===== src/rtl/mem_arb.sv =====
// mem_arb: arbitrates a fetch port (I) and a data port (D) onto one memory
// command port. Requests are captured into per-port holding registers, granted
// round-robin, and the memory response (or a timeout) is routed back to the
// port that owns the bus.

module mem_arb #(
    parameter int ADDR_WIDTH = 32,
    parameter int DATA_WIDTH = 32,
    parameter int BEN_WIDTH  = 4,
    parameter int TIMEOUT    = 256
) (
    input  logic                  clk,
    input  logic                  nrst,
    // fetch port
    input  logic [ADDR_WIDTH-1:0] i_IAddr,
    input  logic                  i_IRdC,
    output logic [DATA_WIDTH-1:0] o_IData,
    output logic                  o_IRdy,
    output logic                  o_IErr,
    // data port
    input  logic [ADDR_WIDTH-1:0] i_DAddr,
    input  logic                  i_DCmd,
    input  logic                  i_DRnW,
    input  logic [BEN_WIDTH-1:0]  i_DBen,
    input  logic [DATA_WIDTH-1:0] i_DData,
    output logic [DATA_WIDTH-1:0] o_DData,
    output logic                  o_DRdy,
    output logic                  o_DErr,
    // memory port
    output logic [ADDR_WIDTH-1:0] o_MAddr,
    output logic                  o_MCmd,
    output logic                  o_MRnW,
    output logic [BEN_WIDTH-1:0]  o_MBen,
    output logic [DATA_WIDTH-1:0] o_MData,
    input  logic [DATA_WIDTH-1:0] i_MData,
    input  logic                  i_MRdy,
    input  logic                  i_MErr
);

    typedef enum logic [1:0] {
        IDLE = 2'd0,
        IBUS = 2'd1,
        DBUS = 2'd2
    } state_t;

    // Counter is wide enough to reach TIMEOUT; a 1-bit dummy when disabled.
    localparam int               CNT_W     = (TIMEOUT > 0) ? $clog2(TIMEOUT + 1) : 1;
    localparam logic [CNT_W-1:0] TMO_LIMIT = CNT_W'(TIMEOUT);
    localparam logic [CNT_W-1:0] CNT_ONE   = CNT_W'(1);
    localparam logic [CNT_W-1:0] CNT_ZERO  = CNT_W'(0);
    localparam logic             TMO_EN    = (TIMEOUT > 0);

    // FSM and arbitration state
    state_t                state_q, state_d;
    logic                  last_d_q, last_d_d;   // 1: data port was served last
    logic [CNT_W-1:0]      cnt_q, cnt_d;

    // Holding registers; the pending flag stays set while the request is in flight
    logic                  i_pend_q, i_pend_d;
    logic [ADDR_WIDTH-1:0] i_addr_q, i_addr_d;
    logic                  d_pend_q, d_pend_d;
    logic [ADDR_WIDTH-1:0] d_addr_q, d_addr_d;
    logic                  d_rnw_q, d_rnw_d;
    logic [BEN_WIDTH-1:0]  d_ben_q, d_ben_d;
    logic [DATA_WIDTH-1:0] d_data_q, d_data_d;

    // Registered memory-side outputs
    logic                  m_cmd_q, m_cmd_d;
    logic [ADDR_WIDTH-1:0] m_addr_q, m_addr_d;
    logic                  m_rnw_q, m_rnw_d;
    logic [BEN_WIDTH-1:0]  m_ben_q, m_ben_d;
    logic [DATA_WIDTH-1:0] m_data_q, m_data_d;

    // Combinational helpers
    logic                  i_stb_s, d_stb_s;
    logic                  i_req_s, d_req_s;
    logic [ADDR_WIDTH-1:0] i_addr_s, d_addr_s;
    logic                  d_rnw_s;
    logic [BEN_WIDTH-1:0]  d_ben_s;
    logic [DATA_WIDTH-1:0] d_data_s;
    logic                  busy_s, tmo_s, err_s, rdy_s, done_s;
    logic                  gnt_i_s, gnt_d_s;

    // Effective requests: a held request, or a strobe accepted this very cycle.
    always_comb begin
        i_stb_s = i_IRdC & ~i_pend_q;
        d_stb_s = i_DCmd & ~d_pend_q;
        i_req_s = i_pend_q | i_stb_s;
        d_req_s = d_pend_q | d_stb_s;
        if (i_pend_q) begin
            i_addr_s = i_addr_q;
        end else begin
            i_addr_s = i_IAddr;
        end
        if (d_pend_q) begin
            d_addr_s = d_addr_q;
            d_rnw_s  = d_rnw_q;
            d_ben_s  = d_ben_q;
            d_data_s = d_data_q;
        end else begin
            d_addr_s = i_DAddr;
            d_rnw_s  = i_DRnW;
            d_ben_s  = i_DBen;
            d_data_s = i_DData;
        end
    end

    // Qualify the memory response; error (including timeout) beats ready.
    always_comb begin
        busy_s = (state_q == IBUS) || (state_q == DBUS);
        tmo_s  = TMO_EN & busy_s & (cnt_q == TMO_LIMIT);
        err_s  = busy_s & (i_MErr | tmo_s);
        rdy_s  = busy_s & i_MRdy & ~err_s;
        done_s = err_s | rdy_s;
    end

    // Pick the port that owns the bus after the next edge.
    always_comb begin
        gnt_i_s = 1'b0;
        gnt_d_s = 1'b0;
        case (state_q)
            IDLE: begin
                if (i_req_s && d_req_s) begin
                    gnt_i_s = last_d_q;
                    gnt_d_s = ~last_d_q;
                end else begin
                    gnt_i_s = i_req_s;
                    gnt_d_s = d_req_s;
                end
            end
            // A finishing transaction hands straight over to the other port
            IBUS: begin
                gnt_d_s = done_s & d_req_s;
            end
            DBUS: begin
                gnt_i_s = done_s & i_req_s;
            end
            default: begin
                gnt_i_s = 1'b0;
                gnt_d_s = 1'b0;
            end
        endcase
    end

    // Next-state: strobe capture, completion bookkeeping, timeout count, grant.
    always_comb begin
        state_d  = state_q;
        last_d_d = last_d_q;
        cnt_d    = cnt_q;
        i_addr_d = i_addr_q;
        d_addr_d = d_addr_q;
        d_rnw_d  = d_rnw_q;
        d_ben_d  = d_ben_q;
        d_data_d = d_data_q;
        m_cmd_d  = 1'b0;
        m_addr_d = m_addr_q;
        m_rnw_d  = m_rnw_q;
        m_ben_d  = m_ben_q;
        m_data_d = m_data_q;

        if (i_stb_s) begin
            i_pend_d = 1'b1;
            i_addr_d = i_IAddr;
        end else begin
            i_pend_d = i_pend_q;
        end

        if (d_stb_s) begin
            d_pend_d = 1'b1;
            d_addr_d = i_DAddr;
            d_rnw_d  = i_DRnW;
            d_ben_d  = i_DBen;
            d_data_d = i_DData;
        end else begin
            d_pend_d = d_pend_q;
        end

        case (state_q)
            IDLE: begin
                cnt_d = CNT_ZERO;
            end
            IBUS: begin
                if (done_s) begin
                    i_pend_d = 1'b0;
                    last_d_d = 1'b0;
                    state_d  = IDLE;
                end else if (TMO_EN) begin
                    cnt_d = cnt_q + CNT_ONE;
                end else begin
                    cnt_d = cnt_q;
                end
            end
            DBUS: begin
                if (done_s) begin
                    d_pend_d = 1'b0;
                    last_d_d = 1'b1;
                    state_d  = IDLE;
                end else if (TMO_EN) begin
                    cnt_d = cnt_q + CNT_ONE;
                end else begin
                    cnt_d = cnt_q;
                end
            end
            default: begin
                state_d = IDLE;
            end
        endcase

        if (gnt_i_s) begin
            state_d  = IBUS;
            cnt_d    = CNT_ZERO;
            m_cmd_d  = 1'b1;
            m_addr_d = i_addr_s;
            m_rnw_d  = 1'b1;
            m_ben_d  = {BEN_WIDTH{1'b1}};
            m_data_d = {DATA_WIDTH{1'b0}};
        end else if (gnt_d_s) begin
            state_d  = DBUS;
            cnt_d    = CNT_ZERO;
            m_cmd_d  = 1'b1;
            m_addr_d = d_addr_s;
            m_rnw_d  = d_rnw_s;
            m_ben_d  = d_ben_s;
            m_data_d = d_data_s;
        end else begin
            m_cmd_d = 1'b0;
        end
    end

    // All state and memory-side outputs; reset aborts any transaction.
    always_ff @(posedge clk or negedge nrst) begin
        if (!nrst) begin
            state_q  <= IDLE;
            last_d_q <= 1'b1;
            cnt_q    <= CNT_ZERO;
            i_pend_q <= 1'b0;
            i_addr_q <= {ADDR_WIDTH{1'b0}};
            d_pend_q <= 1'b0;
            d_addr_q <= {ADDR_WIDTH{1'b0}};
            d_rnw_q  <= 1'b0;
            d_ben_q  <= {BEN_WIDTH{1'b0}};
            d_data_q <= {DATA_WIDTH{1'b0}};
            m_cmd_q  <= 1'b0;
            m_addr_q <= {ADDR_WIDTH{1'b0}};
            m_rnw_q  <= 1'b0;
            m_ben_q  <= {BEN_WIDTH{1'b0}};
            m_data_q <= {DATA_WIDTH{1'b0}};
        end else begin
            state_q  <= state_d;
            last_d_q <= last_d_d;
            cnt_q    <= cnt_d;
            i_pend_q <= i_pend_d;
            i_addr_q <= i_addr_d;
            d_pend_q <= d_pend_d;
            d_addr_q <= d_addr_d;
            d_rnw_q  <= d_rnw_d;
            d_ben_q  <= d_ben_d;
            d_data_q <= d_data_d;
            m_cmd_q  <= m_cmd_d;
            m_addr_q <= m_addr_d;
            m_rnw_q  <= m_rnw_d;
            m_ben_q  <= m_ben_d;
            m_data_q <= m_data_d;
        end
    end

    assign o_MCmd  = m_cmd_q;
    assign o_MAddr = m_addr_q;
    assign o_MRnW  = m_rnw_q;
    assign o_MBen  = m_ben_q;
    assign o_MData = m_data_q;

    // Route the memory response back to the port that owns the bus.
    always_comb begin
        o_IRdy = (state_q == IBUS) & rdy_s;
        o_IErr = (state_q == IBUS) & err_s;
        o_DRdy = (state_q == DBUS) & rdy_s;
        o_DErr = (state_q == DBUS) & err_s;
        if (state_q == IBUS) begin
            o_IData = i_MData;
        end else begin
            o_IData = {DATA_WIDTH{1'b0}};
        end
        if (state_q == DBUS) begin
            o_DData = i_MData;
        end else begin
            o_DData = {DATA_WIDTH{1'b0}};
        end
    end

endmodule


===== config.mk =====
export PLATFORM = asap7
export DESIGN_NAME = mem_arb
export DESIGN_NICKNAME = d
export VERILOG_FILES = /design/src/rtl/mem_arb.sv
export SDC_FILE = /design/constraint.sdc
export NUM_CORES = 1
export LEC_CHECK = 0
export BUFFER_PORTS_ARGS = -buffer_cell BUFx4_ASAP7_75t_R
export CAP_MARGIN = 0
export CORE_AREA = 0.5 0.5 19.8 20
export CORNER = BC
export DETAILED_ROUTE_END_ITERATION = 8
export DIE_AREA = 0 0 20.3 20.5
export GPL_ROUTABILITY_DRIVEN = 0
export HOLD_SLACK_MARGIN = 10.0
export PLACE_DENSITY_LB_ADDON = 0.25
export SLEW_MARGIN = 20
export SYNTH_ARGS = -nofsm -noshare
export SYNTH_HDL_FRONTEND = slang
export SYNTH_SLANG_ARGS = --single-unit

===== constraint.sdc =====
# times in ps, capacitances in fF
create_clock -name clk -period 409 [get_ports clk]
set_clock_uncertainty 15 [all_clocks]
set_input_delay 40.9 -clock clk [delete_from_list [all_inputs] [get_ports clk]]
set_output_delay 40.9 -clock clk [all_outputs]
set_load 3 [all_outputs]

Word level (Yosys, flattened, before mapping). Index checks and enable logic that the tools add are counted.

Muxes and demuxes: 38. Equal/unequal tests: 8. Add/subtract/negate cells: 1. Bitwise gates (word level): 20. Reduce and logical (&&, ||, !) cells: 10.

Operators with widths (count): $mux 32 (9); $mux 9 (3); $pmux 9 s2 (1); $mux 1 (15); $and 1x1->1 (12); $mux 4 (3); $add 9x1->9 const B (1); $eq 9x9->1 const B (1); $mux 2 (3); $pmux 1 s2 (3); $ne 2x2->1 const B (2); $ne 4x1->1 const B (1); $ne 4x2->1 const B (1); $not 1->1 (4); $or 1x1->1 (4); $pmux 2 s2 (1); $reduce_and 2->1 (2); $reduce_bool 2->1 (2); $reduce_bool 4->1 (1); $ne 3x3->1 const B (1); $reduce_and 3->1 (1); $eq 2x1->1 const B (1); $eq 2x2->1 const B (1); $logic_not 2->1 (1); 3 further kinds (3).

Flip-flop bits (word level): 185. Output and inout port bits: 138.

Logic depth before layout (Yosys ltp). Gate-level depths: netlist of the first run.

Depth after elaboration: 12. Mapped depth: 9. Gate-level depth less buffers: 5.

Least setup slack after synthesis of the first run. Ideal clock, no wire load.

Kind: flip-flop to flip-flop. Start: register cnt_q[3]. End: register m_data_q[22], in the netlist o_MData[22]. Path buffers: 2. Slack: 173.5 ps. Required time: 379.2 ps. Cell stages (with the launch flop): 8. Clock period less this slack: 235.5 ps. Arrival: 205.7 ps. Library setup time: 14.8 ps. Cell sequence: DFFASRHQNx1 > AND4x1 > AND4x1 > BUFx6f > AO211x2 > AND2x4 > BUFx2 > OA211x2.

Word-level cells in the longest chain between the ends: 10. Elaborated cells on any way between the ends: 13. Classes of those cells: 1 x eq/ne; 3 x mux; 8 x bitwise; 1 x reduce/logical.

RTL lines: start, declared (line 56) `logic [CNT_W-1:0] cnt_q, cnt_d;`; start signal, assigned (line 251) `cnt_q <= cnt_d;`; $eq 9x9->1 (*) (line 111) `tmo_s = TMO_EN & busy_s & (cnt_q == TMO_LIMIT);`; $and 1x1->1 (*) (line 111); $or 1x1->1 (*) (line 112) `err_s = busy_s & (i_MErr | tmo_s);`; $and 1x1->1 (*) (line 112); $not 1->1 (line 113) `rdy_s = busy_s & i_MRdy & ~err_s;`; $and 1x1->1 (line 113); $or 1x1->1 (*) (line 114) `done_s = err_s | rdy_s;`; $and 1x1->1 (on tied branches) (line 136, 133); $pmux 1 s2 (line 121) `case (state_q)`; $mux 32 or $reduce_bool 2->1 (tied branches); end signal, assigned (line 247) `m_data_q <= {DATA_WIDTH{1'b0}};`; end signal, assigned (line 263) `m_data_q <= m_data_d;`; end, declared (line 72) `logic [DATA_WIDTH-1:0] m_data_q, m_data_d;`.

Mark *: on every way between the ends. The rest lies on a longest branch, timed or not. A chain may end at the register's enable or synchronous reset.

Worst setup path after layout of the first run.
Start: register cnt_q[5]. End: register m_data_q[29], in the netlist o_MData[29].

Same word-level chain as after synthesis.

==> results by group, run 1 <==
Setup path
  • R2R setup slack: 55 ps
  • Worst-path fanout max: 34
  • Worst EP required: 452 ps
  • CP most frequent cell: AND4x1
  • Crit-path cells: AND4x1 -> AND4x1 -> AO211x2 -> BUFx3 -> NAND2x1 -> OA211x2
  • Crit Path Category: register to register
  • Delay of the slowest critical-path stage: 61 ps
  • Delay-heaviest family, CP: simple AND/OR/NAND/NOR gates
  • Cell count of the worst reg-to-reg path: 6
  • Worst R2R Start: cnt_q[5]
  • WP buf/inv: 1
  • Reg-to-reg endpoint: o_MData[29]
  • Crit. End Element: register
  • CP arrival: 396 ps
  • CP max-delay cell: NAND2x1
  • Critical path launch point type: register

Timing
  • Final Hold Fails: 0
  • Fmax: 2826 MHz
  • Fin Setup TNS: 0 ps
  • Tcrit/Tclk final: 0.8651
  • Slew of the pin with the lowest slew margin: 237.7 ps
  • Slew Limit Headroom: 0.2572
  • Setup-failing EPs final: 0
  • Slew Limit Fails: 0
  • Minimum clock period: 353.8 ps
  • RSZ-0062 raised after global routing: false

Floorplanning
  • # IOs: 277
  • DIE AREA: 416.2 µm²
  • Row cnt: 72
  • Die H: 20.50 µm
  • Core area: 373.7 µm²
  • Chip width: 20.30 µm
  • Starting Density: 0.3928

Worst hold path
  • Min-Delay Path Depth: 5
  • Min-delay src: i_DAddr[0]
  • Hold crit path type: input port to register
  • Worst Hold Path EP: o_MAddr[0]

Synth
  • Synth Cell Area: 146.8 µm²
  • Synth warn: 1
  • FFs w/ async S/R, synth: 1.000
  • Synth area leaders: DFFASRHQNx1 (48%), AO21x1 (13%), NOR2x1 (12%)
  • Synth Register Bits: 185
  • Synth Flop Type: DFFASRHQNx1
  • Netlist cell types: 30
  • Synth Area per Inst: 0.1376 µm²
  • Mapped Cells: 1067
  • Yosys top cell area share: 0.4778
  • Register area share after synthesis: 0.4778
  • Dominant cell type by area after synthesis: DFFASRHQNx1
  • Most common cell in the netlist: AO21x1
  • Synth cell count leaders: AO21x1 (216), NOR2x1 (206), DFFASRHQNx1 (185)

Pwr
  • Static leakage: 107.6 nW
  • Tot Pwr: 4.709 mW
  • Power Dens Cells: 21750 nW/µm²
  • Worst vdd ir: 6.388 mV

Global route
  • GRT Util Overall: 0.1110
  • Global-route wire length before repair: 5.925 mm
  • Vias in the first global route: 12058
  • Gr ovfl total: 0
  • Largest net degree at the start of global routing: 94

Clocking
  • CTS tree: built
  • CTS H-Tree Depth: 4
  • Worst-skew pair later-pin latency: 73 ps
  • Clock buffer count from CTS: 17
  • Hold Buf Count CTS: 325
  • Clock transition at path regs: 14 ps
  • Postcts setup bufs: 0
  • Max clock buf depth: 2
  • Total clock sinks: 185
  • Root Driver: BUFx4
  • CTS resizes: 0

Routing
  • Routed len/inst: 1.932 µm
  • Vias: 13500
  • Routed wire length: 3.894 mm
  • Antenna viol nets, final: 0
  • Post-detailed-route via-to-cell ratio: 6.696
  • Pre-antenna DRT Iters: 4
  • Drc violations: 0
  • Detailed Route Iter0 Violations: 247

Finish
  • Final cell count without fillers: 2016
  • # nets final: 1998
  • Fin area: 216.5 µm²
  • Share of cells above drive strength 1: 0.4183
  • Antenna Cells: 0
  • Synthesis-to-layout area growth: 47.51%
  • Filler Cells Inserted: 1936

Run
  • Max cap viols: 0

Outcome
  • Outcome: complete, no violations

Place
  • # placed instances: 1595
  • Final HPWL DP: 2.340 mm
  • Buffers added on ports: 276
  • Cell Area, Placed: 182.0 µm²
[logic make-up after synthesis]
logic type | Yosys count | synth area share
buffers and inverters | 179 | 0.07390
adders and majority gates | 1 | 0.0008939
xor gates and xnor gates | 1 | 0.001093
and+or+nand+nor | 385 | 0.2306
other | 1 | 0.0002980
AOI/OAI and AO/OA | 315 | 0.2154
DFF | 185 | 0.4778
[registers in the layout, indices dropped and copies added (netlist names), 2 cells and up]
register,cells
i_addr_q,32
cnt_q,9
d_ben_q,4
d_addr_q,32
o_MData,32
o_MAddr,32
d_data_q,32
o_MBen,4
state_q,2
[metal layers]
metal,track usage,wire length (µm),vias to the layer above,share of wire
M7,0,1,-,0.00026
M6,0,0,2,0
M5,0.03008,182,2,0.047
M4,0.03115,401,232,0.10
M3,0.2276,1938,938,0.50
M2,0.2545,1371,7312,0.35
M1,-,-,5014,-
[metrics by stage]
step,hold slack [ps],setup WS [ps],utilization
2_1_floorplan,0.1083,173.5,-
3_3_place_gp,31.32,69.98,0.4869
3_5_place_dp,31.16,64.24,0.4869
4_1_cts,10.02,60.26,0.5669
5_1_grt,9.415,43.87,0.5794
6_report,11.98,55.19,0.5794
[where the power goes]
part           switching (mW)  leakage (nW)  internal (mW)
combinational            1.31          81.9           1.48
clock                   0.304          4.52          0.264
sequential              0.215          21.1           1.13
[final cells by class]
class,instances,area (µm²),share of cell area
inverters,86,3.762,0.01737
repair buffers,682,58.31,0.2693
clock inverters,15,2.843,0.01313
multi-input cells,702,65.83,0.3040
flip-flops and latches,185,70.13,0.3239
tie cells,185,8.092,0.03737
clock buffers,17,3.368,0.01555
well taps,144,4.199,0.01939
[layout by cell type (no fill, tap or decap), drive strengths merged]
cell type,n
BUF,699
AO21,216
NOR2,206
DFFASRHQN,185
TIEHI,185
AND3,105
INV,95
OR3,41
AO221,32
OA211,32
OA21,15
AND2,12
NAND2,11
AOI21,9
CKINVDC,6
OR2,5
AOI22,3
AND4,2
AO211,2
AOI211,2
AO32,2
OR5,2
OAI21,1
OA22,1
XNOR2,1
AND5,1
MAJ,1
[tightest hold or removal path: cells and delay by family]
family / cells / cell delay (ps)
buf+inv: 3 / 41
compound gates: 2 / 29
[worst max-delay path by stage]
| stage | from | endpoint | slack (ps) | depth (start not counted) |
|---|---|---|---|---|
| final | cnt_q[5] | o_MData[29] | 55 | 6 |
| after global routing | cnt_q[5] | o_MData[29] | 44 | 6 |
| after CTS | cnt_q[0] | o_MData[29] | 60 | 6 |
| after detailed placement | cnt_q[0] | o_MData[21] | 64 | 6 |
| after global placement | cnt_q[0] | o_MData[19] | 70 | 6 |
| after floorplan | cnt_q[3] | o_MData[22] | 174 | 7 |
Power figures use the tool's default switching activity.
==> run 2: changes to the inputs <==
--- a/config.mk
+++ b/config.mk
@@ -5,12 +5,12 @@
 export SDC_FILE = /design/constraint.sdc
 export NUM_CORES = 1
 export LEC_CHECK = 0
-export BUFFER_PORTS_ARGS = -buffer_cell BUFx4_ASAP7_75t_R
 export CAP_MARGIN = 0
 export CORE_AREA = 0.5 0.5 19.8 20
 export CORNER = BC
 export DETAILED_ROUTE_END_ITERATION = 8
 export DIE_AREA = 0 0 20.3 20.5
+export DONT_BUFFER_PORTS = 1
 export GPL_ROUTABILITY_DRIVEN = 0
 export HOLD_SLACK_MARGIN = 10.0
 export PLACE_DENSITY_LB_ADDON = 0.25
==> run 2 against run 1 <==
Net effect: sequential cell count is the same; global-route usage fell by 1.2 points; worst hold slack gained 1.2 ps; utilization shrank 4.3 points; via count fell by 3.7%; final area shrank 7.4%; cell count down 5.0%; critical endpoint is now o_MData[10].
==> results by group, run 2 (synthesis gave the netlist of run 1 again) <==
Outcome
  • Outcome: complete, no violations

Timing
  • Slew Limit Headroom: 0.01934
  • Minimum clock period: 323.5 ps
  • Final Hold Fails: 0
  • Fmax: 3092 MHz
  • Fin Setup TNS: 0 ps
  • Tcrit/Tclk final: 0.7908
  • Slew Limit Fails: 0
  • RSZ-0062 raised after global routing: false
  • Setup-failing EPs final: 0
  • Slew of the pin with the lowest slew margin: 313.8 ps

Global route
  • Largest net degree at the start of global routing: 147
  • GRT Util Overall: 0.09939
  • Global-route wire length before repair: 5.250 mm
  • Gr ovfl total: 0
  • Vias in the first global route: 10516

Finish
  • Synthesis-to-layout area growth: 36.56%
  • Antenna Cells: 0
  • # nets final: 1897
  • Multi-input gate area: 65.83 µm²
  • Filler Cells Inserted: 1889
  • Commonest non-fill, non-tap cell in the layout: BUFx2
  • Most frequent cells in the layout: BUFx2 (564), AO21x1 (216), NOR2x1 (206)
  • Share of cells above drive strength 1: 0.3851
  • Final core occ: 0.5364
  • Reg area: 70.13 µm²

Setup path
  • R2R setup slack: 86 ps
  • Crit path to: o_MData[10]
  • CP Depth: 5
  • Worst EP required: 452 ps
  • CP arrival: 367 ps
  • Delay-heaviest family, CP: simple AND/OR/NAND/NOR gates
  • Critical path launch point type: register
  • CP max-delay cell: DFFASRHQNx1
  • Reg-to-reg endpoint: o_MData[10]
  • Crit path launch: cnt_q[0]
  • Delay of the slowest critical-path stage: 65 ps
  • Cell count of the worst reg-to-reg path: 5
  • Worst-path fanout max: 33
  • Crit-path cells: AND2x2 -> AND4x1 -> AO211x2 -> NAND2x1 -> OA211x2
  • WP buf/inv: 0
  • Crit. End Element: register
  • Crit Path Category: register to register
  • Worst R2R Start: cnt_q[0]

Routing
  • M4 WL: 447 µm
  • Post-detailed-route via-to-cell ratio: 6.792
  • Pre-antenna DRT Iters: 4
  • Routed wire length: 3.737 mm
  • WL M2: 1.314 mm
  • Routed len/inst: 1.951 µm
  • DR WL M3: 1.832 mm
  • Detailed Route Iter0 Violations: 272
  • Drc violations: 0
  • Antenna viol nets, final: 0
  • Vias: 13007

Floorplanning
  • Row cnt: 72
  • Starting Density: 0.3928
  • # IOs: 277
  • DIE AREA: 416.2 µm²
  • Core area: 373.7 µm²
  • Die H: 20.50 µm
  • Chip width: 20.30 µm

Clocking
  • CTS H-Tree Depth: 4
  • Worst-skew pair later-pin latency: 68 ps
  • Clock transition at path regs: 14 ps
  • Root Driver: BUFx4
  • Max clock buf depth: 2
  • Clock buffer count from CTS: 17
  • Hold Buf Count CTS: 273
  • CTS tree: built
  • Postcts setup bufs: 0
  • Total clock sinks: 185

Pwr
  • Worst vdd ir: 9.536 mV
  • Power Dens Cells: 23240 nW/µm²
  • Static leakage: 93.99 nW

Place
  • Buffers added on ports: 0
  • Final HPWL DP: 2.134 mm

Worst hold path
  • Hold crit path type: input port to register
  • Min-Delay Path Depth: 5

Run
  • Max cap viols: 0
==> run 2: changes by cell type in the layout (fill, tap and decap cells not counted), sizes merged <==
cell     change
CKINVDC      -5
BUF         -96
==> run 2: worst reg2reg max path, delay by kind of cell (launching register included) <==
kind,cells,stage delay (ps)
DFF,1,65
AOI/OAI and AO/OA,2,112
and+or+nand+nor,3,121
==> run 2: worst min-delay path by stage <==
stage | start | to | slack [ps]
after global routing | i_DAddr[31] | d_addr_q[31] | 10
after CTS | i_IAddr[12] | i_addr_q[12] | -24
after global placement | nrst | d_addr_q[17] | 17
final | i_DAddr[31] | d_addr_q[31] | 13
after detailed placement | nrst | i_addr_q[17] | 17
after floorplan | nrst | last_d_q | 0.1
==> run 2: layout make-up <==
| class | count | share of cell area |
|---|---|---|
| inverter | 86 | 0.01877 |
| tap | 144 | 0.02095 |
| clock buffer | 22 | 0.02182 |
| multi-input combinational | 702 | 0.3284 |
| timing repair buffer | 581 | 0.2142 |
| sequential | 185 | 0.3498 |
| clock inverter | 10 | 0.005673 |
| tie | 185 | 0.04037 |
==> run 2: routing by layer <==
layer,track usage,up-vias,share of wire
M7,0,-,0
M6,0,0,0
M5,0.02249,2,0.038
M4,0.03990,241,0.12
M3,0.1991,940,0.49
M2,0.2262,7012,0.35
M1,-,4812,-
==> run 2: where the power goes <==
part           internal [mW]  switching, mW
Combinational           1.39           1.32
Sequential              1.14          0.221
Clock                  0.316          0.277
==> run 2: per-stage QoR <==
stage / total power, mW / cells / worst slack (ps) / cell area, µm² / hold slack, ps
floorplan: 3.299 / 1251 / 173.5 / 154.8 / 0.1083
global placement: 3.421 / 1319 / 98.46 / 153.7 / 17.08
detailed placement: 3.439 / 1319 / 95.61 / 153.7 / 17.16
CTS: 4.396 / 1624 / 86.79 / 179.2 / -23.72
global route: 4.815 / 1915 / 73.76 / 200.5 / 10.07
finish: 4.658 / 1915 / 85.54 / 200.5 / 13.21
==> run 3: changes to the inputs <==
==> constraint.sdc (replaced) <==
# times in ps, capacitances in fF
create_clock -name clk -period 330 [get_ports clk]
set_clock_uncertainty 15 [all_clocks]
set_input_delay 33 -clock clk [delete_from_list [all_inputs] [get_ports clk]]
set_output_delay 33 -clock clk [all_outputs]
set_load 3 [all_outputs]
==> run 3 against run 2 <==
Net effect: the run now ends with hold timing unresolved; register-to-register slack got worse by 52 ps; count of clock-buffer cells in the layout increased by 2; cell count rose by 2.4%; worst hold slack lost 28 ps; worst setup slack worse by 52 ps; power increased by 29%; via count up 2.1%; sequential power grew 24%; largest cell class unchanged; non-clock buffer count up 47; global-route usage is essentially flat.
==> results by group, run 3 (synthesis gave the netlist of run 1 again) <==
Outcome
  • Outcome: finished with violations
  • Failing checks: hold timing

Setup path
  • Delay of the slowest critical-path stage: 58 ps
  • Critical path launch point type: register
  • CP most frequent cell: AND4x1
  • Worst-path fanout max: 31
  • R2R setup slack: 34 ps
  • Crit-path cells: AND4x1 -> AND4x1 -> AO211x2 -> BUFx3 -> AND3x1 -> AO221x1 -> BUFx2
  • CP Depth: 7
  • Cell count of the worst reg-to-reg path: 7
  • Crit path to: o_MAddr[5]
  • Crit. End Element: register
  • Crit path launch: cnt_q[5]
  • Crit Path Category: register to register
  • WP buf/inv: 2
  • Reg-to-reg endpoint: o_MAddr[5]
  • Delay-heaviest family, CP: simple AND/OR/NAND/NOR gates
  • Worst R2R Start: cnt_q[5]
  • CP arrival: 332 ps
  • CP max-delay cell: DFFASRHQNx1
  • Worst EP required: 366 ps

Floorplanning
  • Starting Density: 0.3928
  • DIE AREA: 416.2 µm²
  • Die H: 20.50 µm
  • Row cnt: 72
  • Core area: 373.7 µm²
  • Chip width: 20.30 µm
  • # IOs: 277

Finish
  • Synthesis-to-layout area growth: 39.38%
  • Final core occ: 0.5475
  • # nets final: 1944
  • Commonest non-fill, non-tap cell in the layout: BUFx2
  • Share of cells above drive strength 1: 0.4007
  • Antenna Cells: 0
  • Most frequent cells in the layout: BUFx2 (602), AO21x1 (216), NOR2x1 (206)

Clocking
  • Clock transition at path regs: 15 ps
  • CTS H-Tree Depth: 4
  • Worst-skew pair later-pin latency: 66 ps
  • CTS tree: built
  • Root Driver: BUFx4
  • Max clock buf depth: 2
  • Clock buffer count from CTS: 17
  • Hold Buf Count CTS: 275
  • Total clock sinks: 185
  • Postcts setup bufs: 0

Global route
  • Vias in the first global route: 10519
  • Global-route wire length before repair: 5.273 mm
  • GRT Util Overall: 0.09948
  • Largest net degree at the start of global routing: 104
  • Gr ovfl total: 0

Timing
  • RSZ-0062 raised after global routing: false
  • Final hold slack: -14.69 ps
  • Fin Setup TNS: 0 ps
  • Fmax: 3378 MHz
  • Minimum clock period: 296.0 ps
  • Tcrit/Tclk final: 0.8970
  • Slew of the pin with the lowest slew margin: 272.2 ps
  • Setup-failing EPs final: 0
  • Final Hold Fails: 2
  • Setup ws final: 33.98 ps
  • Slew Limit Fails: 0
  • Slew Limit Headroom: 0.1493

Routing
  • Post-detailed-route via-to-cell ratio: 6.770
  • Drc violations: 0
  • Pre-antenna DRT Iters: 4
  • Routed len/inst: 1.937 µm
  • Antenna viol nets, final: 0
  • Detailed Route Iter0 Violations: 324
  • Vias: 13276
  • Routed wire length: 3.799 mm

Worst hold path
  • Hold crit path type: input port to register
  • Min-delay src: i_MRdy
  • Min-Delay Path Depth: 3

Run
  • Max cap viols: 0

Pwr
  • Static leakage: 97.18 nW
  • Worst vdd ir: 8.012 mV
  • Sequential Power Share: 0.280
  • Sw frac: 0.3847
  • NetSw: 2.304 mW
  • Clk pwr share: 0.124
  • Internal Pwr Total: 3.685 mW
  • Power Dens Cells: 29270 nW/µm²
  • Comb power frac: 0.595

Place
  • Buffers added on ports: 0
  • Final HPWL DP: 2.195 mm
  • Place WS: 51.58 ps
[run 3: cell types whose count changed in the layout (fill, tap and decap cells not counted), sizes merged]
cell | before | now
BUF | 603 | 652
INV | 95 | 93
CKINVDC | 1 | 0
[run 3: how the worst min path moves through the flow]
stage               slack [ps]           end
CTS                        -33  i_addr_q[12]
global placement             9  i_addr_q[20]
finish                     -15      cnt_q[0]
global route               -18      cnt_q[0]
floorplan                   -8      last_d_q
detailed placement           9  d_addr_q[21]
[run 3: through the flow]
step	area, µm²	std cells	power (mW)
CTS	180.4	1632	5.479
floorplan	154.8	1251	4.089
global route	204.6	1961	6.181
global placement	154.8	1326	4.261
finish	204.6	1961	5.989
detailed placement	154.8	1326	4.282
[run 3: per-layer routing]
layer / up-vias / track usage / wire (µm)
M7: - / 0 / 0
M6: 0 / 0 / 0
M5: 0 / 0.02515 / 144
M4: 241 / 0.03727 / 437
M3: 929 / 0.1914 / 1873
M2: 7201 / 0.2361 / 1343
M1: 4905 / - / -
[run 3: worst reg2reg max path: cells and delay by family, from the launching register on]
family,cells,stage delay (ps)
simple gates,3,112
flops,1,58
buf+inv,2,49
compound gates,2,49
[run 3: layout make-up]
cell class,instances,area [µm²]
well taps,144,4.199
clock buffers,24,4.724
tie cells,185,8.092
repair buffers,628,47.22
flip-flops and latches,185,70.13
inverters,86,3.762
fillers,1859,169.1
multi-input cells,702,65.83
clock inverters,7,0.6415
[run 3: power groups by stage]
stage                     Combinational, mW  Clock, mW  Sequential, mW
after floorplan                        2.44          0            1.65
after global placement                 2.57          0            1.69
after detailed placement               2.59          0            1.69
after CTS                              3.05      0.753            1.68
after global routing                   3.71      0.777            1.70
final                                  3.57      0.746            1.68
